Note: the PDK is modified. The flow below ran on ASAP7 with modified .lib files, in which the cells' delays, pin capacitances and power were randomly rescaled. The results are therefore not those of the original ASAP7. The other PDK files (.lef, .gds, wire RC) are unchanged.

==> src/rtl/pipe_pkg.sv <==
`default_nettype none
// +--------------------------------------------------------------------+
// | pipe_pkg: shared types, default widths and helpers for the skid    |
// | buffered pipeline stage.   Revision: 1.0                           |
// +--------------------------------------------------------------------+
package pipe_pkg;

  typedef enum logic [1:0] {
    ST_EMPTY = 2'd0,
    ST_ONE   = 2'd1,
    ST_TWO   = 2'd2
  } state_e;

  localparam int DEF_DATA_W = 160;
  localparam int DEF_TNEW_W = 3;

  // Decrement that stops at zero; callers narrow the result to their width.
  function automatic logic [31:0] sat_dec(input logic [31:0] v);
    return (v == 32'd0) ? 32'd0 : v - 32'd1;
  endfunction

endpackage
`default_nettype wire

==> src/rtl/sat_counter16.sv <==
`default_nettype none
// +--------------------------------------------------------------------+
// | sat_counter16: 16-bit up counter that sticks at 0xFFFF.            |
// | Revision: 1.0                                                      |
// +--------------------------------------------------------------------+
module sat_counter16 (
  input  logic        clk,
  input  logic        reset,
  input  logic        inc_i,
  output logic [15:0] count_o
);

  logic [15:0] count_q;
  logic [15:0] count_d;

  always_comb begin
    count_d = count_q;
    if (inc_i && (count_q != 16'hFFFF)) begin
      count_d = count_q + 16'd1;
    end
  end

  always_ff @(posedge clk or posedge reset) begin
    if (reset) begin
      count_q <= 16'd0;
    end else begin
      count_q <= count_d;
    end
  end

  assign count_o = count_q;

endmodule
`default_nettype wire

==> src/rtl/pipe_stage_skid.sv <==
`default_nettype none
// +--------------------------------------------------------------------+
// | pipe_stage_skid: two-entry (main + skid) pipeline register with    |
// | Tnew decrement, flush and starvation counter.   Revision: 1.0      |
// +--------------------------------------------------------------------+
module pipe_stage_skid
  import pipe_pkg::*;
#(
  parameter int DATA_W   = DEF_DATA_W,
  parameter int TNEW_W   = DEF_TNEW_W,
  parameter int DEC_TNEW = 1
) (
  input  logic              clk,
  input  logic              reset,
  input  logic              clear,
  input  logic              in_valid,
  output logic              in_ready,
  input  logic [DATA_W-1:0] in_data,
  input  logic [TNEW_W-1:0] in_tnew,
  output logic              out_valid,
  input  logic              out_ready,
  output logic [DATA_W-1:0] out_data,
  output logic [TNEW_W-1:0] out_tnew,
  output logic [15:0]       bubble_cnt
);

  state_e              state_q, state_d;
  logic [DATA_W-1:0]   main_data_q, main_data_d;
  logic [DATA_W-1:0]   skid_data_q, skid_data_d;
  logic [TNEW_W-1:0]   main_tnew_q, main_tnew_d;
  logic [TNEW_W-1:0]   skid_tnew_q, skid_tnew_d;
  logic [TNEW_W-1:0]   w_cap_tnew;
  logic                w_in_fire;
  logic                w_out_fire;

  generate
    if (DEC_TNEW != 0) begin : g_dec_tnew
      assign w_cap_tnew = TNEW_W'(sat_dec(32'(in_tnew)));
    end else begin : g_pass_tnew
      assign w_cap_tnew = in_tnew;
    end
  endgenerate

  assign in_ready   = (state_q != ST_TWO);
  assign out_valid  = (state_q != ST_EMPTY);
  assign w_in_fire  = in_valid & in_ready;
  assign w_out_fire = out_valid & out_ready;

  always_comb begin
    state_d     = state_q;
    main_data_d = main_data_q;
    skid_data_d = skid_data_q;
    main_tnew_d = main_tnew_q;
    skid_tnew_d = skid_tnew_q;
    if (clear) begin
      state_d     = ST_EMPTY;
      main_data_d = '0;
      skid_data_d = '0;
      main_tnew_d = '0;
      skid_tnew_d = '0;
    end else begin
      case (state_q)
        ST_EMPTY: begin
          if (w_in_fire) begin
            main_data_d = in_data;
            main_tnew_d = w_cap_tnew;
            state_d     = ST_ONE;
          end
        end
        ST_ONE: begin
          if (w_in_fire && w_out_fire) begin
            main_data_d = in_data;
            main_tnew_d = w_cap_tnew;
          end else if (w_in_fire) begin
            skid_data_d = in_data;
            skid_tnew_d = w_cap_tnew;
            state_d     = ST_TWO;
          end else if (w_out_fire) begin
            state_d     = ST_EMPTY;
          end
        end
        ST_TWO: begin
          // Skid Tnew was already decremented at capture; move it as-is.
          if (w_out_fire) begin
            main_data_d = skid_data_q;
            main_tnew_d = skid_tnew_q;
            state_d     = ST_ONE;
          end
        end
        default: begin
          state_d = ST_EMPTY;
        end
      endcase
    end
  end

  always_ff @(posedge clk or posedge reset) begin
    if (reset) begin
      state_q     <= ST_EMPTY;
      main_data_q <= '0;
      skid_data_q <= '0;
      main_tnew_q <= '0;
      skid_tnew_q <= '0;
    end else begin
      state_q     <= state_d;
      main_data_q <= main_data_d;
      skid_data_q <= skid_data_d;
      main_tnew_q <= main_tnew_d;
      skid_tnew_q <= skid_tnew_d;
    end
  end

  assign out_data = out_valid ? main_data_q : '0;
  assign out_tnew = out_valid ? main_tnew_q : '0;

  sat_counter16 u_bubble_cnt (
    .clk     (clk),
    .reset   (reset),
    .inc_i   (out_ready & ~out_valid),
    .count_o (bubble_cnt)
  );

endmodule
`default_nettype wire

==> config.mk <==
export PLATFORM = asap7
export DESIGN_NAME = pipe_stage_skid
export DESIGN_NICKNAME = d
export VERILOG_FILES = /design/src/rtl/pipe_pkg.sv /design/src/rtl/sat_counter16.sv /design/src/rtl/pipe_stage_skid.sv
export SDC_FILE = /design/constraint.sdc
export NUM_CORES = 1
export LEC_CHECK = 0
export BUFFER_PORTS_ARGS = -buffer_cell BUFx2_ASAP7_75t_R
export CAP_MARGIN = 20
export CORE_MARGIN = 1.2
export CORE_UTILIZATION = 50
export CORNER = TC
export DETAILED_ROUTE_END_ITERATION = 7
export PLACE_DENSITY = 0.85
export SETUP_SLACK_MARGIN = 50.0
export SLEW_MARGIN = 20
export SYNTH_ARGS = -nofsm -noshare
export SYNTH_HDL_FRONTEND = slang
export SYNTH_SLANG_ARGS = --single-unit
export TC_NLDM_LIB_FILES = /design/modified/asap7sc7p5t_AO_RVT_TT_nldm_211120.lib /design/modified/asap7sc7p5t_INVBUF_RVT_TT_nldm_220122.lib /design/modified/asap7sc7p5t_OA_RVT_TT_nldm_211120.lib /design/modified/asap7sc7p5t_SIMPLE_RVT_TT_nldm_211120.lib /design/modified/asap7sc7p5t_SEQ_RVT_TT_nldm_220123.lib
==> constraint.sdc <==
# times in ps, capacitances in fF
create_clock -name clk -period 1680 [get_ports clk]
set_clock_uncertainty 5 [all_clocks]
set_input_delay 84 -clock clk [delete_from_list [all_inputs] [get_ports clk]]
set_output_delay 84 -clock clk [all_outputs]
set_load 1 [all_outputs]
==> asap7_excerpts/config.mk <==
# Excerpt of asap7/config.mk
# A value set with ?= is a default, which the design's own settings replace.
export DONT_USE_CELLS          = *x1p*_ASAP7* *xp*_ASAP7*
export DONT_USE_CELLS          += SDF* ICG*
export IO_PLACER_H             ?= M4
export IO_PLACER_V             ?= M5
export MIN_ROUTING_LAYER       ?= M2
export MIN_CLK_ROUTING_LAYER   ?= M4
export MAX_ROUTING_LAYER       ?= M7
==> asap7_excerpts/tech.lef <==
# Excerpt of asap7/lef/asap7_tech_1x_201209.lef
LAYER M2
  TYPE ROUTING ;
  DIRECTION HORIZONTAL ;
  WIDTH 0.018 ;
  PITCH 0.045 0.036 ;
END M2
LAYER M3
  TYPE ROUTING ;
  DIRECTION VERTICAL ;
  PITCH 0.036 ;
  WIDTH 0.018 ;
END M3
LAYER M4
  TYPE ROUTING ;
  DIRECTION HORIZONTAL ;
  PITCH 0.048 ;
  WIDTH 0.024 ;
END M4
LAYER M5
  TYPE ROUTING ;
  DIRECTION VERTICAL ;
  PITCH 0.048 ;
  WIDTH 0.024 ;
END M5
LAYER M6
  TYPE ROUTING ;
  DIRECTION HORIZONTAL ;
  PITCH 0.064 ;
  WIDTH 0.032 ;
END M6
LAYER M7
  TYPE ROUTING ;
  DIRECTION VERTICAL ;
  PITCH 0.064 ;
  WIDTH 0.032 ;
  TYPE ROUTING ;
  DIRECTION VERTICAL ;
END M7
# Excerpt of asap7/lef/asap7sc7p5t_28_R_1x_220121a.lef
SITE asap7sc7p5t
  CLASS CORE ;
  SIZE 0.054 BY 0.270 ;
END asap7sc7p5t
==> asap7_excerpts/setRC.tcl <==
# Excerpt of asap7/setRC.tcl
# kohm/um and fF/um, for estimates until the routed wires are extracted.
set_layer_rc -layer M2 -resistance 4.62311E-02 -capacitance 1.84542E-01
set_layer_rc -layer M3 -resistance 3.63251E-02 -capacitance 1.53955E-01
set_layer_rc -layer M4 -resistance 2.03083E-02 -capacitance 1.89434E-01
set_layer_rc -layer M5 -resistance 1.93005E-02 -capacitance 1.71593E-01
set_layer_rc -layer M6 -resistance 1.18619E-02 -capacitance 1.76146E-01
set_layer_rc -layer M7 -resistance 1.25311E-02 -capacitance 1.47030E-01
set_wire_rc -signal -resistance 3.23151E-02 -capacitance 1.73323E-01
set_wire_rc -clock -resistance 5.13971E-02 -capacitance 1.44549E-01
==> asap7_excerpts/modified/cells.lib <==
/* modified .lib: these are not the original PDK's values */
/* Excerpt of the modified library that the flow read. It holds, for a selection of cell families,
   the type with the most instances after synthesis (run 1). Some cells of the worst setup path
   after layout (run 1) are included. Some of that path's arcs have their delay table, with only the
   index points near the path's slews and loads. The other tables are samples, cut to their first
   index points. All files have the units and conditions of the first. Other cells, attributes and
   tables are omitted. */
/* /design/modified/asap7sc7p5t_AO_RVT_TT_nldm_211120.lib (modified) */
library (asap7sc7p5t_AO_RVT_TT_nldm_211120) {
  delay_model : table_lookup;
  capacitive_load_unit (1,ff);
  leakage_power_unit : "1pW";
  time_unit : "1ps";
  voltage_unit : "1V";
  nom_voltage : 0.7;
  lu_table_template (delay_template_7x7_x1) {
    variable_1 : input_net_transition;
    variable_2 : total_output_net_capacitance;
  }
  cell (AO21x1_ASAP7_75t_R) {
    area : 0.08748;
    leakage_power () {
      value : 114.053;
    }
    pin (Y) {
      direction : output;
      function : "(A1 * A2) + (B)";
      timing () {
        related_pin : "A1";
        timing_sense : positive_unate;
        timing_type : combinational;
        cell_rise (delay_template_7x7_x1) {
          index_1 ("5, 10");
          index_2 ("0.72, 1.44, 2.88");
          values ( \
            "16.8285, 20.1315, 26.1334", \
            "17.9467, 21.2481, 27.2445" \
          );
        }
      }
    }
    pin (A1) {
      direction : input;
      capacitance : 0.722832;
      rise_capacitance : 0.722832;
      fall_capacitance : 0.711723;
    }
    pin (A2) {
      direction : input;
      capacitance : 0.741026;
      rise_capacitance : 0.741026;
      fall_capacitance : 0.740493;
    }
    pin (B) {
      direction : input;
      capacitance : 0.741958;
      rise_capacitance : 0.733863;
      fall_capacitance : 0.741958;
    }
  }
}
/* /design/modified/asap7sc7p5t_INVBUF_RVT_TT_nldm_220122.lib (modified) */
library (asap7sc7p5t_INVBUF_RVT_TT_nldm_211120) {
  lu_table_template (delay_template_7x7_x1) {
    variable_1 : input_net_transition;
    variable_2 : total_output_net_capacitance;
  }
  power_lut_template (power_template_7x7_x1) {
    variable_1 : input_transition_time;
    variable_2 : total_output_net_capacitance;
  }
  cell (BUFx2_ASAP7_75t_R) {
    area : 0.0729;
    leakage_power () {
      value : 121.419;
    }
    pin (Y) {
      direction : output;
      function : "A";
    }
    pin (A) {
      direction : input;
      capacitance : 0.641135;
      rise_capacitance : 0.641135;
      fall_capacitance : 0.641076;
    }
  }
  cell (BUFx3_ASAP7_75t_R) {
    area : 0.08748;
    pin (Y) {
      direction : output;
      function : "A";
      timing () {
        related_pin : "A";
        timing_sense : positive_unate;
        timing_type : combinational;
        cell_fall (delay_template_7x7_x1) {
          index_1 ("40, 80");
          index_2 ("23.04, 46.08");
          values ( \
            "59.0495, 86.5527", \
            "69.3099, 96.8243" \
          );
        }
      }
    }
    pin (A) {
      direction : input;
      capacitance : 0.755508;
      rise_capacitance : 0.755508;
      fall_capacitance : 0.755479;
    }
  }
  cell (BUFx6f_ASAP7_75t_R) {
    area : 0.1458;
    pin (Y) {
      direction : output;
      function : "A";
      timing () {
        related_pin : "A";
        timing_sense : positive_unate;
        timing_type : combinational;
        cell_rise (delay_template_7x7_x1) {
          index_1 ("80, 160");
          index_2 ("46.08, 92.16");
          values ( \
            "68.1662, 102.062", \
            "78.4762, 112.431" \
          );
        }
      }
    }
    pin (A) {
      direction : input;
      capacitance : 1.44344;
      rise_capacitance : 1.44203;
      fall_capacitance : 1.44344;
    }
  }
  cell (INVx1_ASAP7_75t_R) {
    area : 0.04374;
    leakage_power () {
      value : 58.8326;
    }
    pin (Y) {
      direction : output;
      function : "!A";
      internal_power () {
        related_pin : "A";
        rise_power (power_template_7x7_x1) {
          index_1 ("5, 10");
          index_2 ("0.72, 1.44, 2.88");
          values ( \
            "0.113066, 0.116024, 0.118023", \
            "0.1081, 0.110891, 0.111746" \
          );
        }
      }
    }
    pin (A) {
      direction : input;
      capacitance : 0.781109;
      rise_capacitance : 0.781109;
      fall_capacitance : 0.780755;
    }
  }
  cell (INVx4_ASAP7_75t_R) {
    area : 0.08748;
    pin (Y) {
      direction : output;
      function : "!A";
      timing () {
        related_pin : "A";
        timing_sense : negative_unate;
        timing_type : combinational;
        cell_rise (delay_template_7x7_x1) {
          index_1 ("20, 40");
          index_2 ("46.08, 92.16, 184.32");
          values ( \
            "54.2783, 98.9878, 188.89", \
            "61.6318, 106.634, 196.495" \
          );
        }
      }
    }
    pin (A) {
      direction : input;
      capacitance : 2.94393;
      rise_capacitance : 2.94349;
      fall_capacitance : 2.94393;
    }
  }
}
/* /design/modified/asap7sc7p5t_OA_RVT_TT_nldm_211120.lib (modified) */
library (asap7sc7p5t_OA_RVT_TT_nldm_211120) {
  lu_table_template (delay_template_7x7_x1) {
    variable_1 : input_net_transition;
    variable_2 : total_output_net_capacitance;
  }
  power_lut_template (power_template_7x7_x1) {
    variable_1 : input_transition_time;
    variable_2 : total_output_net_capacitance;
  }
  cell (OA21x2_ASAP7_75t_R) {
    area : 0.10206;
    leakage_power () {
      value : 154.705;
    }
    pin (Y) {
      direction : output;
      function : "(A1 * B) + (A2 * B)";
      timing () {
        related_pin : "A1";
        timing_sense : positive_unate;
        timing_type : combinational;
        cell_rise (delay_template_7x7_x1) {
          index_1 ("5, 10");
          index_2 ("1.44, 2.88, 5.76");
          values ( \
            "27.7661, 32.6208, 41.0469", \
            "29.7681, 34.6195, 43.0352" \
          );
        }
      }
      internal_power () {
        related_pin : "B";
        when : "(!A1 * A2)";
        rise_power (power_template_7x7_x1) {
          index_1 ("5, 10");
          index_2 ("1.44, 2.88");
          values ( \
            "0.223122, 0.233904", \
            "0.218365, 0.228822" \
          );
        }
      }
    }
    pin (A1) {
      direction : input;
      capacitance : 0.621246;
      rise_capacitance : 0.612802;
      fall_capacitance : 0.621246;
    }
    pin (A2) {
      direction : input;
      capacitance : 0.655078;
      rise_capacitance : 0.653995;
      fall_capacitance : 0.655078;
    }
    pin (B) {
      direction : input;
      capacitance : 0.641372;
      rise_capacitance : 0.641372;
      fall_capacitance : 0.632924;
    }
  }
}
/* /design/modified/asap7sc7p5t_SIMPLE_RVT_TT_nldm_211120.lib (modified) */
library (asap7sc7p5t_SIMPLE_RVT_TT_nldm_211120) {
  lu_table_template (delay_template_7x7_x1) {
    variable_1 : input_net_transition;
    variable_2 : total_output_net_capacitance;
  }
  cell (AND2x2_ASAP7_75t_R) {
    area : 0.08748;
    leakage_power () {
      value : 112.34;
    }
    pin (Y) {
      direction : output;
      function : "(A * B)";
      timing () {
        related_pin : "A";
        timing_sense : positive_unate;
        timing_type : combinational;
        cell_fall (delay_template_7x7_x1) {
          index_1 ("80, 160");
          index_2 ("5.76, 11.52");
          values ( \
            "40.3201, 48.135", \
            "51.952, 59.8709" \
          );
        }
      }
      timing () {
        related_pin : "B";
        timing_sense : positive_unate;
        timing_type : combinational;
        cell_rise (delay_template_7x7_x1) {
          index_1 ("160, 320");
          index_2 ("1.44, 2.88, 5.76");
          values ( \
            "35.3807, 38.4697, 43.5667", \
            "43.8665, 47.386, 52.7344" \
          );
        }
      }
    }
    pin (A) {
      direction : input;
      capacitance : 0.570325;
      rise_capacitance : 0.570325;
      fall_capacitance : 0.554722;
    }
    pin (B) {
      direction : input;
      capacitance : 0.62106;
      rise_capacitance : 0.620709;
      fall_capacitance : 0.62106;
    }
  }
  cell (NAND2x1_ASAP7_75t_R) {
    area : 0.08748;
    leakage_power () {
      value : 74.8131;
    }
    pin (Y) {
      direction : output;
      function : "(!A) + (!B)";
      timing () {
        related_pin : "A";
        timing_sense : negative_unate;
        timing_type : combinational;
        cell_rise (delay_template_7x7_x1) {
          index_1 ("5, 10");
          index_2 ("0.72, 1.44, 2.88");
          values ( \
            "10.0658, 12.9411, 18.5491", \
            "11.7297, 14.6994, 20.2887" \
          );
        }
      }
    }
    pin (A) {
      direction : input;
      capacitance : 0.950576;
      rise_capacitance : 0.950576;
      fall_capacitance : 0.915812;
    }
    pin (B) {
      direction : input;
      capacitance : 0.950718;
      rise_capacitance : 0.949289;
      fall_capacitance : 0.950718;
    }
  }
  cell (NOR2x1_ASAP7_75t_R) {
    area : 0.08748;
    leakage_power () {
      value : 64.009;
    }
    pin (Y) {
      direction : output;
      function : "(!A * !B)";
      timing () {
        related_pin : "A";
        timing_sense : negative_unate;
        timing_type : combinational;
        cell_rise (delay_template_7x7_x1) {
          index_1 ("5, 10, 20");
          index_2 ("0.72, 1.44");
          values ( \
            "10.1608, 13.2324", \
            "11.8069, 14.9027", \
            "14.4205, 17.8654" \
          );
        }
      }
    }
    pin (A) {
      direction : input;
      capacitance : 1.27173;
      rise_capacitance : 1.22395;
      fall_capacitance : 1.27173;
    }
    pin (B) {
      direction : input;
      capacitance : 1.29182;
      rise_capacitance : 1.29182;
      fall_capacitance : 1.28868;
    }
  }
  cell (OR4x1_ASAP7_75t_R) {
    area : 0.10206;
    leakage_power () {
      value : 71.0615;
    }
    pin (Y) {
      direction : output;
      function : "(A) + (B) + (C) + (D)";
      timing () {
        related_pin : "A";
        timing_sense : positive_unate;
        timing_type : combinational;
        cell_rise (delay_template_7x7_x1) {
          index_1 ("5, 10, 20");
          index_2 ("0.72, 1.44");
          values ( \
            "19.8399, 24.3464", \
            "22.3314, 26.8166", \
            "26.6163, 31.1042" \
          );
        }
      }
    }
    pin (A) {
      direction : input;
      capacitance : 0.751181;
      rise_capacitance : 0.751181;
      fall_capacitance : 0.746547;
    }
    pin (B) {
      direction : input;
      capacitance : 0.695337;
      rise_capacitance : 0.681753;
      fall_capacitance : 0.695337;
    }
    pin (C) {
      direction : input;
      capacitance : 0.690199;
      rise_capacitance : 0.676657;
      fall_capacitance : 0.690199;
    }
    pin (D) {
      direction : input;
      capacitance : 0.714712;
      rise_capacitance : 0.699038;
      fall_capacitance : 0.714712;
    }
  }
  cell (TIEHIx1_ASAP7_75t_R) {
    area : 0.04374;
    leakage_power () {
      value : 0.648856;
    }
    pin (H) {
      direction : output;
      function : "1";
    }
  }
  cell (XNOR2x2_ASAP7_75t_R) {
    area : 0.16038;
    leakage_power () {
      value : 238.902;
    }
    pin (Y) {
      direction : output;
      function : "(A * B) + (!A * !B)";
      timing () {
        related_pin : "A";
        timing_sense : positive_unate;
        timing_type : combinational;
        when : "B";
        cell_rise (delay_template_7x7_x1) {
          index_1 ("5, 10, 20");
          index_2 ("1.44, 2.88");
          values ( \
            "22.5675, 26.3761", \
            "23.7574, 27.5655", \
            "26.0743, 29.8697" \
          );
        }
      }
    }
    pin (A) {
      direction : input;
      capacitance : 0.933749;
      rise_capacitance : 0.929657;
      fall_capacitance : 0.933749;
    }
    pin (B) {
      direction : input;
      capacitance : 0.902734;
      rise_capacitance : 0.902734;
      fall_capacitance : 0.802339;
    }
  }
}
/* /design/modified/asap7sc7p5t_SEQ_RVT_TT_nldm_220123.lib (modified) */
library (asap7sc7p5t_SEQ_RVT_TT_nldm_220123) {
  lu_table_template (delay_template_7x7) {
    variable_1 : input_net_transition;
    variable_2 : total_output_net_capacitance;
  }
  power_lut_template (passive_power_template_7x1) {
    variable_1 : input_transition_time;
  }
  cell (DFFASRHQNx1_ASAP7_75t_R) {
    area : 0.37908;
    leakage_power () {
      value : 349.152;
    }
    pin (QN) {
      direction : output;
      function : "IQN";
      timing () {
        related_pin : "CLK";
        timing_sense : non_unate;
        timing_type : rising_edge;
        cell_fall (delay_template_7x7) {
          index_1 ("20, 40, 80");
          index_2 ("1.44, 2.88, 5.76");
          values ( \
            "73.3316, 83.8752, 99.4557", \
            "79.903, 90.4497, 106.035", \
            "89.4361, 99.9859, 115.575" \
          );
        }
      }
    }
    pin (CLK) {
      direction : input;
      capacitance : 0.430496;
      rise_capacitance : 0.430496;
      fall_capacitance : 0.428819;
      internal_power () {
        when : "(!D * !RESETN * !SETN * !QN)";
        rise_power (passive_power_template_7x1) {
          index_1 ("5, 10");
          values ( \
            "0.216281, 0.213927" \
          );
        }
      }
    }
    pin (D) {
      direction : input;
      capacitance : 0.522361;
      rise_capacitance : 0.522361;
      fall_capacitance : 0.519642;
    }
    pin (RESETN) {
      direction : input;
      capacitance : 0.688005;
      rise_capacitance : 0.688005;
      fall_capacitance : 0.685711;
    }
    pin (SETN) {
      direction : input;
      capacitance : 1.00389;
      rise_capacitance : 1.00183;
      fall_capacitance : 1.00389;
    }
    ff (IQN,IQNN) {
      clear : "!SETN";
      clocked_on : "CLK";
      next_state : "!D";
      preset : "!RESETN";
    }
  }
}
(results with the modified .lib)
======== Word-level counts from Yosys, hierarchy flattened ========
Cells that the tools add are included.
cells by class
  $add $sub $neg .......................... 2
  eq/ne operators ......................... 10
  mux-type cells .......................... 26
  bitwise logic cells ..................... 4
  reduce and logical (&&, ||, !) cells .... 11
operators by type and width
  kind                                                                number
  160-bit 2-to-1 mux                                                  8
  160-bit one-hot mux with 3 select lines                             1
  3-bit 2-to-1 mux                                                    9
  16-bit by 1-bit adder with 16-bit output, second input constant     1
  16-bit inequality test, second input constant                       1
  2-bit 2-to-1 mux                                                    6
  3-bit inequality test, second input constant                        4
  3-bit one-hot mux with 3 select lines                               1
  4-bit AND reduction                                                 2
  2-bit one-hot mux with 3 select lines                               1
  2-bit nonzero test                                                  3
  2-bit inequality test, second input constant                        2
  4-bit inequality test, second input constant                        1
  4-bit nonzero test                                                  1
  1-bit bitwise AND                                                   3
  3-bit zero test                                                     1
  3-bit AND reduction                                                 1
  3-bit by 1-bit subtractor with 3-bit output, second input constant  1
  2-bit by 1-bit == test with 1-bit output, second input constant     1
  2-bit == test, second input constant                                1
  1-bit logical AND                                                   2
  2-bit zero test                                                     1
  1-bit NOT                                                           1
storage, ports and cells
  register bits ........................... 344
  input port bits ......................... 168
  output and inout port bits .............. 181
  logic and storage cells ................. 59

======== Longest topological paths before layout ========
Gate-level depths: netlist (run 1).
  word-level depth ........................ 7
  depth in mapped cells ................... 7
  depth with buffers taken out ............ 5

======== Hierarchy ========
Synthesis (run 1) repeated with hierarchy kept, for this count alone.
unflattened totals
  cells, all modules ...................... 1,931
  area, all modules ....................... 268.593 µm²
modules (own cells, without submodules)
  module           times used  cells each  area an instance (µm²)  seq. area each (µm²)
  pipe_stage_skid  1           1,840       255.296                 124.338
  sat_counter16    1           91          13.297                  6.065

======== Worst setup path before layout (run 1) ========
Ideal clock, no wire load.
  path type ............................... reg2reg
  start point ............................. register u_bubble_cnt.count_q[2], in the netlist u_bubble_cnt.count_o[2]
  end point ............................... register u_bubble_cnt.count_q[14], in the netlist u_bubble_cnt.count_o[14]
  setup time .............................. 29.9 ps
  data arrival time ....................... 353.8 ps
  required time ........................... 1,645.1 ps
  slack ................................... 1,291.3 ps
  cell stages (with the launch flop) ...... 5
  buffers on the path ..................... 0
  clock period less this slack ............ 388.7 ps
  path through ............................ DFFASRHQNx1 OR4x1 OR4x2 OR5x1 XNOR2x1
between the ends
  cells in the longest elaborated chain, start to end .. 2
  elaborated cells between the ends (all ways) .. 3
  those cells by class .................... 1 x add/sub; 1 x eq/ne; 1 x reduce/logical
ends and longest elaborated chain
  element                                                                           line                 text
  start, declared                                                                   sat_counter16.sv:13  logic [15:0] count_q;
  start signal, assigned                                                            sat_counter16.sv:27  count_q <= count_d;
  branches (longest 2 deep; another with 16-bit by 1-bit adder with 16-bit output)  n/a
Several ways; the timed one is not identified.
A chain may end at the register's enable or synchronous reset.

======== Final worst setup path (run 1) ========
  start point ............................. register state_q[1]
  end point ............................... output out_data[4]
between the ends
  cells in the longest elaborated chain, start to end .. 2
ends and longest elaborated chain
  element                 line                    text
  start, declared         pipe_stage_skid.sv:27   state_e state_q, state_d;
  start signal, assigned  pipe_stage_skid.sv:105  state_q <= state_d;
  2-bit nonzero test      pipe_stage_skid.sv:45   assign out_valid = (state_q != ST_EMPTY);
  160-bit 2-to-1 mux      pipe_stage_skid.sv:113  assign out_data = out_valid ? main_data_q : '0;
  end, declared           pipe_stage_skid.sv:22   output logic [DATA_W-1:0] out_data,
No other way between the ends.

======== Use of the excerpt's cells after synthesis (run 1) ========
cells by type
  cell type         number  area (µm²)
  INVx1             351     15.353
  DFFASRHQNx1       344     130.404
  BUFx2             179     13.049
  AND2x2            167     14.609
  OA21x2            166     16.942
  AO21x1            165     14.434
  OR4x1             12      1.225
  XNOR2x2           9       1.443
  NAND2x1           5       0.437
  NOR2x1            5       0.437
  TIEHIx1           1       0.044
  other types (18)  519     58.247
  all cells         1,923   266.624

======== Cell delays on the worst setup path of the routed design (run 1) ========
Extracted parasitics: loads include the wires, and delays are computed at the effective capacitance, not at the whole load.
launch
  path type ............................... reg2out
  clock arrival at the launching flip-flop .. 102.0 ps
arcs
  cell type    pins       edges         input wire delay (ps)  input transition (ps)  fanout  output load (fF)  cell delay (ps)
  DFFASRHQNx1  CLK to QN  rise to fall  0.0                    20.1                   2       3.75              88.5
  BUFx3        A to Y     fall to fall  0.2                    52.2                   41      33.18             68.7
  AND2x2       A to Y     fall to fall  2.2                    97.8                   4       6.76              43.9
  INVx4        A to Y     fall to rise  0.7                    24.4                   67      56.95             50.5
  BUFx6f       A to Y     rise to rise  24.8                   159.1                  98      80.85             86.7
  AND2x2       B to Y     rise to rise  35.9                   187.5                  1       1.82              37.6
  BUFx2        A to Y     rise to rise  0.5                    14.6                   1       1.25              21.9
end of the path
  data arrival time ....................... 564.3 ps
  required time ........................... 1,591.0 ps
  slack ................................... 1,026.7 ps

(results with the modified .lib)
==> flow_results.org, run 1 <==
** Floorplan
- Measured along the y axis, the die boundary spans around 25 microns.
- Effective utilization at floorplan :: approximately half
- Overall die width :: 25.49 microns
- For this design the top-level I/O count stands at between 300 and 400.
- The floorplan step defined a die boundary enclosing roughly 650 sq um.
- In this run the core area contains 84 standard-cell rows.
- Core Region :: 521.7 sq um

** Logic synthesis
- For this run, asynchronously set or reset flops after synthesis account for 100.0%.
- Warnings, synthesis :: 1
- Prevailing post-synth register cell :: DFFASRHQNx1
- Proportion of synthesized chip area in sequential cells :: between 40 and 50%
- After synthesis, the most frequently instantiated cells are 351 x INVx1, 344 x DFFASRHQNx1, 179 x BUFx2, 167 x AND2x2, 166 x OA21x2.
- Number of storage elements in the synthesis netlist :: around 340
- The number of different library cells used by synthesis comes to 29.
- Dominant cell by count in the synthesized netlist :: INVx1
- By area the synthesized netlist is led by DFFASRHQNx1 49%, AO22x1 8.0%, OA211x2 7.1%, OA21x2 6.4%, INVx1 5.8%.
- The synthesized netlist occupies a cell area of between 200 and 300 sq um.
- Fraction of post-synthesis cell area in the top cell type by area :: 48.91%
- In this run the mean area of a mapped cell was about 0.14 sq um.
- Counting every instance in the synthesized netlist gives a little under 2000.
- Top cell type by total area after synthesis :: DFFASRHQNx1

** Setup path
- Measured in cells, the most critical reg-to-reg path has a length of 10.
- The most numerous cell type found on the critical path is AND2x2.
- Ordered list of cells on the worst path :: BUFx3 > AND2x2 > INVx4 > BUFx6f > AND2x2 > BUFx2
- Buf/Inv on CP :: 4
- Grouping stages by cell kind, the critical path spends the most delay in buffers and inverters.
- Critical Path RT :: between 1500 and 2000 ps
- CP Data Arrival Time :: between 500 and 600 ps
- Number of cells on the critical path :: 6
- The worst setup path is launched from a flip-flop.
- Top fanout value on the critical path :: 98
- Kind of end point of the critical path :: output port
- On the critical path, the stage with the largest delay is an instance of DFFASRHQNx1.
- The setup path with the least slack is of type reg2out.
- Critical path's largest stage delay :: slightly below 90 ps

** Detailed routing
- Dividing the detail-routed wire length by the instance count gives 2.391 microns.
- Summed over all layers, the routed wires come to approximately 6800 microns.
- Before antenna repair, the detailed router went through 4 iterations.
- Using the TritonRoute via totals, the vias-per-cell ratio works out to 7.565.
- For this block, the via count after detailed routing is about 21000.
- Post-route DRC violation count :: 0
- Detailed Route Iter0 Violations :: around 600
- Antenna-violating nets left :: 0

** Clock network
- H-tree levels :: 1
- The clock reaches the later pin of the worst-skew pair after between 100 and 150 ps.
- Counting along the longest clock path gives a buffer depth of 3.
- Clock slew seen by the registers of the worst setup and hold paths :: ~29 ps
- CTS Root Buffer Type :: BUFx8
- Clock tree from TritonCTS :: built
- The clock drives 344 sinks.
- Number of CTS-inserted buffers :: 17

** Place
- Post-Place Cells :: about 2600
- Post-DP Area :: between 300 and 400 sq um
- At the end of routability-driven placement, the weighted congestion stood at approximately 0.59.
- Pre-CTS setup slack :: between 1000 and 1500 ps
- Port bufs :: about 350
- Sum of net half-perimeters after detailed placement :: around 4200 microns

** Power and ir drop
- Combinational logic burns around 30% of the power.
- VDD sags by at most 0.0009161 V.
- P_int :: between 300 and 400 uW
- Pwr Density :: ~1500 mW/mm^2
- Leakage power total :: between 200 and 250 nW
- The analysis attributes to net switching a power of between 150 and 200 uW.
- Clock power frac :: ~39%
- Sequential power share :: 31.6%
- Switching fraction of total power :: between 30% and 40%

** Layout
- In the final layout, the multi-input gates occupy about 110 sq um.
- The repair_antennas step left the layout with diodes totalling 0.
- Fill cells in the final layout number around 2500.
- Area grow syn2layout :: 22.38%
- Summing all non-filler instances in the final layout gives an area of 326.3 sq um.
- Share of post-route cells with drive strength above 1 :: 40.98%
- The finished layout holds 2833 standard cells, fillers aside.
- In the final design database the tool counted approximately 2800 nets.
- Area occupied by registers :: ~130 sq um

** STA
- The clock period could shrink to 653.3 ps.
- Post-route fraction of the period consumed by the critical path :: just under 40%
- In this run the tightest slew margin relative to its limit is between 10 and 15%.
- Setup violations remaining at the end of the flow were counted as 0.
- The final-report max-slew violation count was 0.
- The final hold violation count is 0.
- Setup repair after global routing left no endpoint under its margin.
- The worst path meets setup with just over 1000 ps of slack.
- Setup Total Neg Slack :: 0 ps
- Top achievable clock speed :: around 1.5 GHz
- Measured slew at the worst slew-check pin :: 287.4 ps

** Global route
- The first global-routing pass estimated 10380 microns of wire.
- After global routing the overflow that remains totals 0.
- Number of global-route vias before repair :: roughly 19000
- Overall routing resource usage :: between 10% and 20%
- Largest net degree at the start of global routing :: about 150

** Hold path
- The worst hold path belongs to the class in2reg.
- The worst hold path passes through 3 cells.

** Run
- Across the run, the number of max-cap violations was 0.

** Run status
- Status :: finished, final reports clean
## worst register-to-register path, delay by kind of cell (launching register included)
kind,cells,stage delay [ps]
buf+inv,7,397
compound gates,3,104
flops,1,80
## power by group through the flow
stage               Clock, mW  Combinational [mW]  Sequential (mW)
floorplan                   0              0.0971            0.157
global placement            0               0.125            0.157
detailed placement          0               0.127            0.157
finish                  0.188               0.145            0.154
CTS                     0.189               0.136            0.154
global route            0.196               0.151            0.154
## final timing paths
| kind | from | endpoint | slack (ps) |
|---|---|---|---|
| max in group asynchronous | reset | main_data_q[101] | 1394 |
| hold reg to reg | u_bubble_cnt.count_o[15] | u_bubble_cnt.count_o[15] | 68 |
| hold / removal | in_data[72] | skid_data_q[72] | 11 |
| min in group asynchronous | reset | main_data_q[7] | 24 |
| setup / recovery | state_q[1] | out_data[4] | 1027 |
| setup reg to reg | state_q[0] | main_data_q[138] | 1072 |
## state kept, by name, indices dropped and copies added, names as in the netlist
signal and count:
main_data_q 160, main_tnew_q 3, skid_data_q 160, skid_tnew_q 3, state_q 2, u_bubble_cnt.count_o 16
## per-layer routing
layer	part of all wire, %	vias up	GRT usage [%]	wire [microns]
M3	51	2001	25.77	3459
M7	0	-	0	0
M5	4.8	0	3.458	324
M4	13	290	2.276	902
M1	-	7582	-	-
M6	0	0	0	0
M2	31	11560	27.69	2087
## what timing repair did
action                                  in CTS  in global routing
setup buffers                                0                  0
hold buffers                               160                  2
hold endpoints to repair                   160                 20
resized for setup                            0                  0
endpoints found under the setup margin       0                  0
## cells by family (layout without fill, tap and decap cells)
| family | count (synthesis) | count (layout) | share of synthesized area (%) |
|---|---|---|---|
| flops | 344 | 344 | 48.91 |
| compound gates | 666 | 666 | 27.41 |
| other cells | 1 | 344 | 0.01641 |
| xor+xnor | 10 | 10 | 0.6070 |
| buf+inv | 530 | 929 | 10.65 |
| simple gates | 372 | 372 | 12.40 |
## layout make-up
type	instances	share of cell area [%]
Multi-Input combinational cell	1048	33.04
Timing Repair Buffer	549	14.08
Sequential cell	344	39.97
Clock inverter	8	0.2502
Tie cell	344	4.611
Tap cell	168	1.501
Clock buffer	21	1.792
Inverter	351	4.768
## placed cells by master, fill, tap and decap left out, drive strengths merged, types with 3 or more instances in the layout
cell | Yosys | layout
OR5 | 4 | 4
TIEHI | 1 | 344
OR2 | 4 | 4
NAND2 | 5 | 5
OAI21 | 3 | 3
BUF | 179 | 570
NOR2 | 5 | 5
OA211 | 162 | 162
AO22 | 163 | 163
DFFASRHQN | 344 | 344
OA21 | 166 | 166
INV | 351 | 358
XNOR2 | 10 | 10
OR4 | 13 | 13
AND2 | 167 | 167
AND3 | 164 | 164
AO21 | 165 | 165
OR3 | 5 | 5
## through the flow
stage | hold slack (ps) | utilization (%) | power, mW
after global placement | 69.51 | 57.72 | 0.2823
after CTS | 10.31 | 61.31 | 0.4791
final | 10.53 | 62.54 | 0.4870
after detailed placement | 69.49 | 57.80 | 0.2844
after floorplan | 65.78 | - | 0.2540
after global routing | 9.701 | 62.54 | 0.5006
No activity file was read; power rests on OpenSTA's default activity.
==> run 2: changes to the inputs <==
clock period = 670 ps   (was 1680 ps; I/O delays follow)
(results with the modified .lib)
==> flow_results.org, run 2 (synthesis results as in run 1) <==
** Floorplan
- The region available for standard cell placement spans 521.7 sq um.
- The floorplan step defined a die boundary enclosing 649.8 sq um.
- Die Height :: roughly 25 microns
- Core Rows :: 84
- Ports :: ~350
- For this configuration, the core starts out at a cell density of a little over 50%.
- The die is between 20 and 30 microns wide.

** Run status
- Status :: finished, final reports clean

** Setup path
- CP Data Arrival Time :: around 530 ps
- In this run the critical register-to-register path is captured at main_data_q[148].
- Critical Path RT :: roughly 630 ps
- Crit-path slowest cell :: DFFASRHQNx1
- The worst register-to-register path has a setup slack of between 100 and 150 ps.
- The number of cells on the worst reg-to-reg path is 6.
- Top fanout value on the critical path :: 96
- Counting buffers and inverters, the worst setup path is 5 cells deep.
- WS Path Type :: reg2out
- Dominant delay contributor by cell family on the critical path :: buffers and inverters
- Critical path's largest stage delay :: ~130 ps
- The worst setup path is captured at an output port.
- Walking the worst path, the cells encountered are AND2x2 > INVx4 > BUFx10 > AND2x2 > BUFx2.
- Origin of the critical flop-to-flop path :: state_q[0]
- Buf/Inv on CP :: 3
- Critical path startpoint category :: flip-flop
- The most numerous cell type found on the critical path is AND2x2.

** Layout
- Post-layout net count :: roughly 3200
- Most common library cell in the layout ignoring fill and taps :: BUFx2
- Utilization after layout :: between 60% and 70%
- Most used cells in the layout excluding fill and tap cells :: 849 x BUFx2, 347 x INVx1, 344 x DFFASRHQNx1, 344 x TIEHIx1, 167 x AND2x2
- 0 antenna diodes ended up in the layout.
- Once layout is complete, the cells apart from fillers number between 3000 and 4000.
- After routing the design area is about 350 sq um.
- Share of post-route cells with drive strength above 1 :: 47.46%
- Relative to the synthesized area, the layout overhead comes to 29.88%.

** Clock network
- CTS built an H-tree with a depth of 1.
- Post-CTS repair changed the size of 0 cells.
- In this run the clock root is driven by a BUFx8.
- TritonCTS built the clock tree.
- CTS saw between 300 and 400 sinks.
- Clock slew seen by the registers of the worst setup and hold paths :: ~27 ps
- TritonCTS created 17 clock buffers.
- Setup Buffers After CTS :: 0
- Buffers from clock root to sink, at most :: 3
- For the worst-skew pair, the clock arrives at the later sink with an insertion delay of between 100 and 150 ps.
- The number of hold buffers added after CTS was 498.

** Power and ir drop
- Overall power consumption after layout is estimated at between 1 and 1.5 mW.
- For this design the ratio of total power to cell area is around 3500 mW/mm^2.
- Of the total power, the share spent switching nets is 34.36%.
- For this design the static power due to leakage is about 250 nW.
- Worst VDD drop :: ~0.0023 V
- Clock power frac :: between 30% and 40%
- P_int :: slightly above 800 uW
- Sequential cells burn between 30% and 40% of the power.
- For this design the total switching power over the nets is 421.3 uW.
- Combinational cells account for between 30% and 40% of the total power.

** Detailed routing
- Antenna-violating nets left :: 0
- Routed wire per std cell :: approximately 2.3 microns
- Vias per cell :: between 7 and 8
- For this run, design rule violations remaining after detail routing come to 0.
- After detailed routing, the wire length on M2 is 2139 microns.
- Routed Wire Length :: roughly 7400 microns
- Detailed routing placed a total of roughly 1100 microns of wire on M4.
- Vias :: 23630
- Detailed routing placed a total of between 3000 and 4000 microns of wire on M3.
- Detailed Route Iter0 Violations :: roughly 580
- Pre-Repair DR Iteration Count :: 4

** Run
- The tool flagged a number of max-cap violations equal to 0.

** Place
- Placer Congestion :: between 0.5 and 0.6
- After detailed placement, the design holds a cell count of 2628.
- Pre-CTS setup slack :: roughly 190 ps
- Detailed placement finished with a half-perimeter wire length of approximately 4200 microns.
- During placement, the flow inserted port buffers numbering 348.
- Post-DP Area :: just over 300 sq um

** Global route
- First-pass GRT wire length :: around 11000 microns
- In the global route stage, overall resource usage came out at 13.37%.
- Total congestion overflow after global routing :: 0
- Number of global-route vias before repair :: around 22000
- Entering global routing, the biggest net connects between 100 and 150 pins.

** Hold path
- The worst hold path begins at in_data[17].
- Min-Delay Path Class :: in2reg
- Instance count along the most critical hold path :: 5
- Hold worst-path end :: skid_data_q[17]

** STA
- Hold timing on the final database bottoms out at a slack of about 2.9 ps.
- Normalized max-slew margin :: between 20% and 30%
- Setup violation total in the final timing report :: 0
- Summed over all failing endpoints, the final setup total negative slack is 0 ps.
- The final-report max-slew violation count came to 0.
- The final hold violation count is 0.
- Post-route fraction of the period consumed by the critical path :: a little over four fifths
- At the pin with the least slew margin, the transition time is around 260 ps.
- Top achievable clock speed :: 1.762 GHz
- The worst path meets setup with 102.6 ps of slack.
- RSZ-0062 raised after global routing :: false
- The clock period could shrink to roughly 570 ps.
run 2: worst register-to-register path, delay by kind of cell (launching register included):
family                 cells  stage delay (ps)
AO/OA/AOI/OAI              3              277
buffers and inverters      2               92
flip-flops                 1              112
AND/OR/NAND/NOR            1               59
run 2: worst max-delay path by stage:
stage	end	slack [ps]	from
global placement	u_bubble_cnt.count_o[11]	201	state_q[1]
detailed placement	u_bubble_cnt.count_o[11]	194	state_q[1]
global route	out_data[28]	92	state_q[1]
finish	out_data[28]	103	state_q[1]
CTS	out_data[28]	123	state_q[1]
floorplan	main_data_q[0]	210	reset
run 2: final cells by class:
type	instances	area, sq um
inverters	351	15.62
clock buffers	22	5.555
well taps	168	4.899
fillers	2258	175.4
flip-flops and latches	344	130.4
multi-input cells	1048	107.8
clock inverters	7	0.4957
tie cells	344	15.05
repair buffers	876	66.48
run 2: power groups by stage:
stage / combinational [mW] / sequential [mW] / clock (mW)
2_1_floorplan: 0.243 / 0.392 / 0
3_3_place_gp: 0.318 / 0.395 / 0
3_5_place_dp: 0.321 / 0.396 / 0
4_1_cts: 0.377 / 0.387 / 0.450
5_1_grt: 0.402 / 0.389 / 0.466
6_report: 0.388 / 0.387 / 0.452
run 2: per-layer routing:
| layer | up-vias | part of all wire [%] | global-route usage, % |
|---|---|---|---|
| M3 | 2625 | 50 | 28.19 |
| M2 | 12360 | 29 | 30.10 |
| M6 | 8 | 0.013 | 0 |
| M1 | 8237 | - | - |
| M4 | 390 | 15 | 2.520 |
| M5 | 10 | 5.6 | 4.573 |
| M7 | - | 0.13 | 0.1556 |
==> run 3: changes to the inputs <==
ABC_AREA = 1   (was unset)
PLACE_DENSITY = 0.88   (was 0.85)
clock period = 476 ps   (was 670 ps; I/O delays follow)
(results with the modified .lib)
==> flow_results.org, run 3 <==
** Floorplan
- Die Height :: about 25 microns
- Core Rows :: 83
- Effective utilization at floorplan :: 50.90%
- Ports :: about 350
- The floorplan step set the die width to around 25 microns.
- Full die area :: 631.0 sq um
- After floorplanning, the core was sized to cover between 500 and 600 sq um.

** Clock network
- CTS placed an instance of BUFx8 at the clock tree root.
- Counting every sink on the clock net gives 344.
- Clock tree from TritonCTS :: built
- Clock-pin slew was measured on the worst setup and hold paths at around 21 ps.
- Clock tree synthesis inserted a total of 17 buffers.
- H-tree levels :: 1
- Buffers from clock root to sink, at most :: 3
- Clock latency on the worst-skew pair :: between 100 and 150 ps

** Layout
- Area occupied by registers :: 130.4 sq um
- At the end of the flow, the number of nets in the layout was roughly 3200.
- Area grow syn2layout :: 36.67%
- Antenna Cells :: 0
- The layout has between 1500 and 2000 filler cells.
- Non-filler cells in the finished layout :: ~3200
- Design Area, Final :: roughly 350 sq um
- Leaving out fill and tap cells, the most frequent cells in the layout are 984 x BUFx2, 344 x DFFASRHQNx1, 344 x TIEHIx1.
- Most common library cell in the layout ignoring fill and taps :: BUFx2
- Cells with a size suffix above 1 make up between 30% and 40% of the layout.
- In the final layout, the multi-input gates occupy between 100 and 150 sq um.

** Power and ir drop
- PnR Total Power :: 2.126 mW
- Leakage power total :: 252.5 nW
- Dividing total power by cell area gives a power density of ~6000 mW/mm^2.
- Worst VDD drop :: approximately 0.0034 V

** Setup path
- Kind of end point of the critical path :: flip-flop
- Counting cells, the worst reg-to-reg path comes to 7.
- At the worst endpoint, the required time is ~540 ps.
- CP Data Arrival Time :: slightly above 500 ps
- WS Path Type :: reg2reg
- The worst setup path is launched from a flip-flop.
- In this run the worst path has a maximum fanout of 77.

** STA
- Of the available clock period, the critical path in the final layout requires 94.14%.
- RSZ-0062 raised after global routing :: true
- The final-report max-slew violation count came to 0.
- Final period demand of the worst path :: about 450 ps
- For this run, the top clock speed supported by timing is between 2 and 2.5 GHz.
- In this run the tightest slew margin relative to its limit is 24.03%.
- The final hold violation count is 0.
- Measured slew at the worst slew-check pin :: roughly 240 ps
- Setup slack closes at 27.92 ps.
- Setup violations remaining at the end of the flow were counted as 0.
- Setup Total Neg Slack :: 0 ps

** Run status
- Status :: finished, final reports clean

** Logic synthesis
- Synthesized netlist cell count :: 1768
- Counting distinct cell types in the post-synthesis netlist gives 24.
- Dominant cell by count in the synthesized netlist :: DFFASRHQNx1
- After synthesis, the most frequently instantiated cells are 344 x DFFASRHQNx1, 334 x NOR2x1, 331 x AO21x1, 190 x INVx1, 164 x AO32x1.
- Adder and majority cell fraction of the synthesized area :: 0%
- Cell area after synthesis :: 258.1 sq um
- The share of the Yosys chip area taken by registers is slightly above 50%.
- Each instance of the synthesized netlist takes up on average approximately 0.15 sq um.
- After synthesis the netlist holds a flip-flop and latch count of around 340.
- Of all flip-flops after synthesis, the portion carrying an async set or reset was 100.0%.
- Top cell type by total area after synthesis :: DFFASRHQNx1
- By area, the combinational part of the netlist is dominated by compound AO/OA/AOI/OAI gates.
- By area the synthesized netlist is led by DFFASRHQNx1 51%, NOR2x1 11%, AO21x1 11%, AO32x1 7.4%, OAI21x1 7.1%.
- Summed over its instances, the top area cell type makes up between 50% and 60% of the synthesized netlist area.
- Prevailing post-synth register cell :: DFFASRHQNx1
- For this run, the number of Yosys warnings is 1.
- Xor and xnor fraction of the mapped netlist area :: less than 1%
- Synthesized-area fraction occupied by ao, oa, aoi and oai cells :: between 20% and 30%
- After Yosys synthesis, and, or, nand and nor cells account for 13.53% of the synthesized area.

** Hold path
- Counting instances, the worst hold path has a depth of 6.
- The min-delay analysis places its worst path in the category in2reg.

** Global route
- Global routing consumed, over all layers together, about an eighth of the routing resources.
- Largest net degree at the start of global routing :: 165
- Number of global-route vias before repair :: roughly 21000
- Total congestion overflow after global routing :: 0
- First-pass GRT wire length :: between 10000 and 15000 microns

** Place
- Once detailed placement completed, the half-perimeter wirelength came to 4126 microns.
- At the end of routability-driven placement, the weighted congestion stood at about 0.56.
- Post-DP Area :: 295.4 sq um
- Pre-CTS setup slack :: ~80 ps
- The count of buffers added on input and output ports is approximately 350.
- After detailed placement, the design holds a cell count of approximately 2500.

** Detailed routing
- Detailed routing inserted a total of 23310 vias.
- Summed over all layers, the routed wires come to slightly below 8000 microns.
- Vias per cell :: ~7.3
- Detailed Route Iter0 Violations :: approximately 750
- Dividing the detail-routed wire length by the instance count gives around 2.5 microns.
- The first detailed-routing pass took 5 iterations.
- Post-route DRC violation count :: 0
- In this run the remaining antenna-violating nets after routing total 0.

** Run
- The tool flagged a number of max-cap violations equal to 0.
[run 3: cell count changes after synthesis, moves of 162 or more]
cell,change
OA21x2,-166
AO22x1,-163
AO32x1,+162
AO21x1,+166
NOR2x1,+329
OA211x2,-162
[run 3: critical path: stages (launching register included)]
cell	delay, ps
DFFASRHQNx1	93
INVx3	29
NAND2x2	34
INVx11	43
BUFx10	74
NOR2x1	27
AO21x1	31
OAI21x1	19
[run 3: final timing paths]
path / from / to / slack [ps]
min: in_data[11] / main_data_q[11] / 0.9
min reg2reg: skid_tnew_q[0] / skid_tnew_q[0] / 72
min in group asynchronous: reset / skid_data_q[49] / 16
max in group asynchronous: reset / skid_data_q[123] / 288
max reg2reg: state_q[1] / main_data_q[45] / 28
max: state_q[1] / main_data_q[45] / 28
[run 3: layer usage]
metal	up-vias	part of all wire [%]	routed length, microns	global-route usage (%)
M7	-	0.11	9	0
M6	8	0.038	3	0
M5	8	5.5	434	4.146
M4	408	14	1106	2.866
M3	2560	53	4185	29.55
M2	12220	27	2105	27.59
M1	8102	-	-	-
[run 3: cell families after synthesis]
group                  after synthesis
buffers and inverters              356
flip-flops                         344
XOR/XNOR                            15
AO/OA/AOI/OAI                      661
AND/OR/NAND/NOR                    391
other                                1
[run 3: repair_timing]
action / in CTS / in global routing
setup endpoints to repair: 150 / 163
setup buffers: 2 / 1
pin swaps: 0 / 23
hold buffers: 507 / 128
cloned: 0 / 7
endpoints found under the hold margin: 469 / 195
[run 3: layout make-up]
type | count | area share [%]
tap | 166 | 1.372
tie | 344 | 4.266
inverter | 194 | 2.517
timing repair buffer | 1036 | 23.36
clock buffer | 22 | 1.678
multi-input combinational | 1067 | 29.73
clock inverter | 7 | 0.1116
sequential | 344 | 36.97
[run 3: where the power goes]
part / switching [mW] / internal (mW) / leakage (nW)
clock network: 0.288 / 0.370 / 8.55
registers: 0.0903 / 0.562 / 63.8
logic: 0.417 / 0.398 / 180
[run 3: metrics by stage]
| stage | util, % | hold slack (ps) |
|---|---|---|
| global route | 69.57 | -1.178 |
| global placement | 58.26 | 49.29 |
| finish | 69.57 | 0.8813 |
| detailed placement | 58.26 | 49.29 |
| CTS | 66.86 | -42.92 |
| floorplan | - | 27.21 |
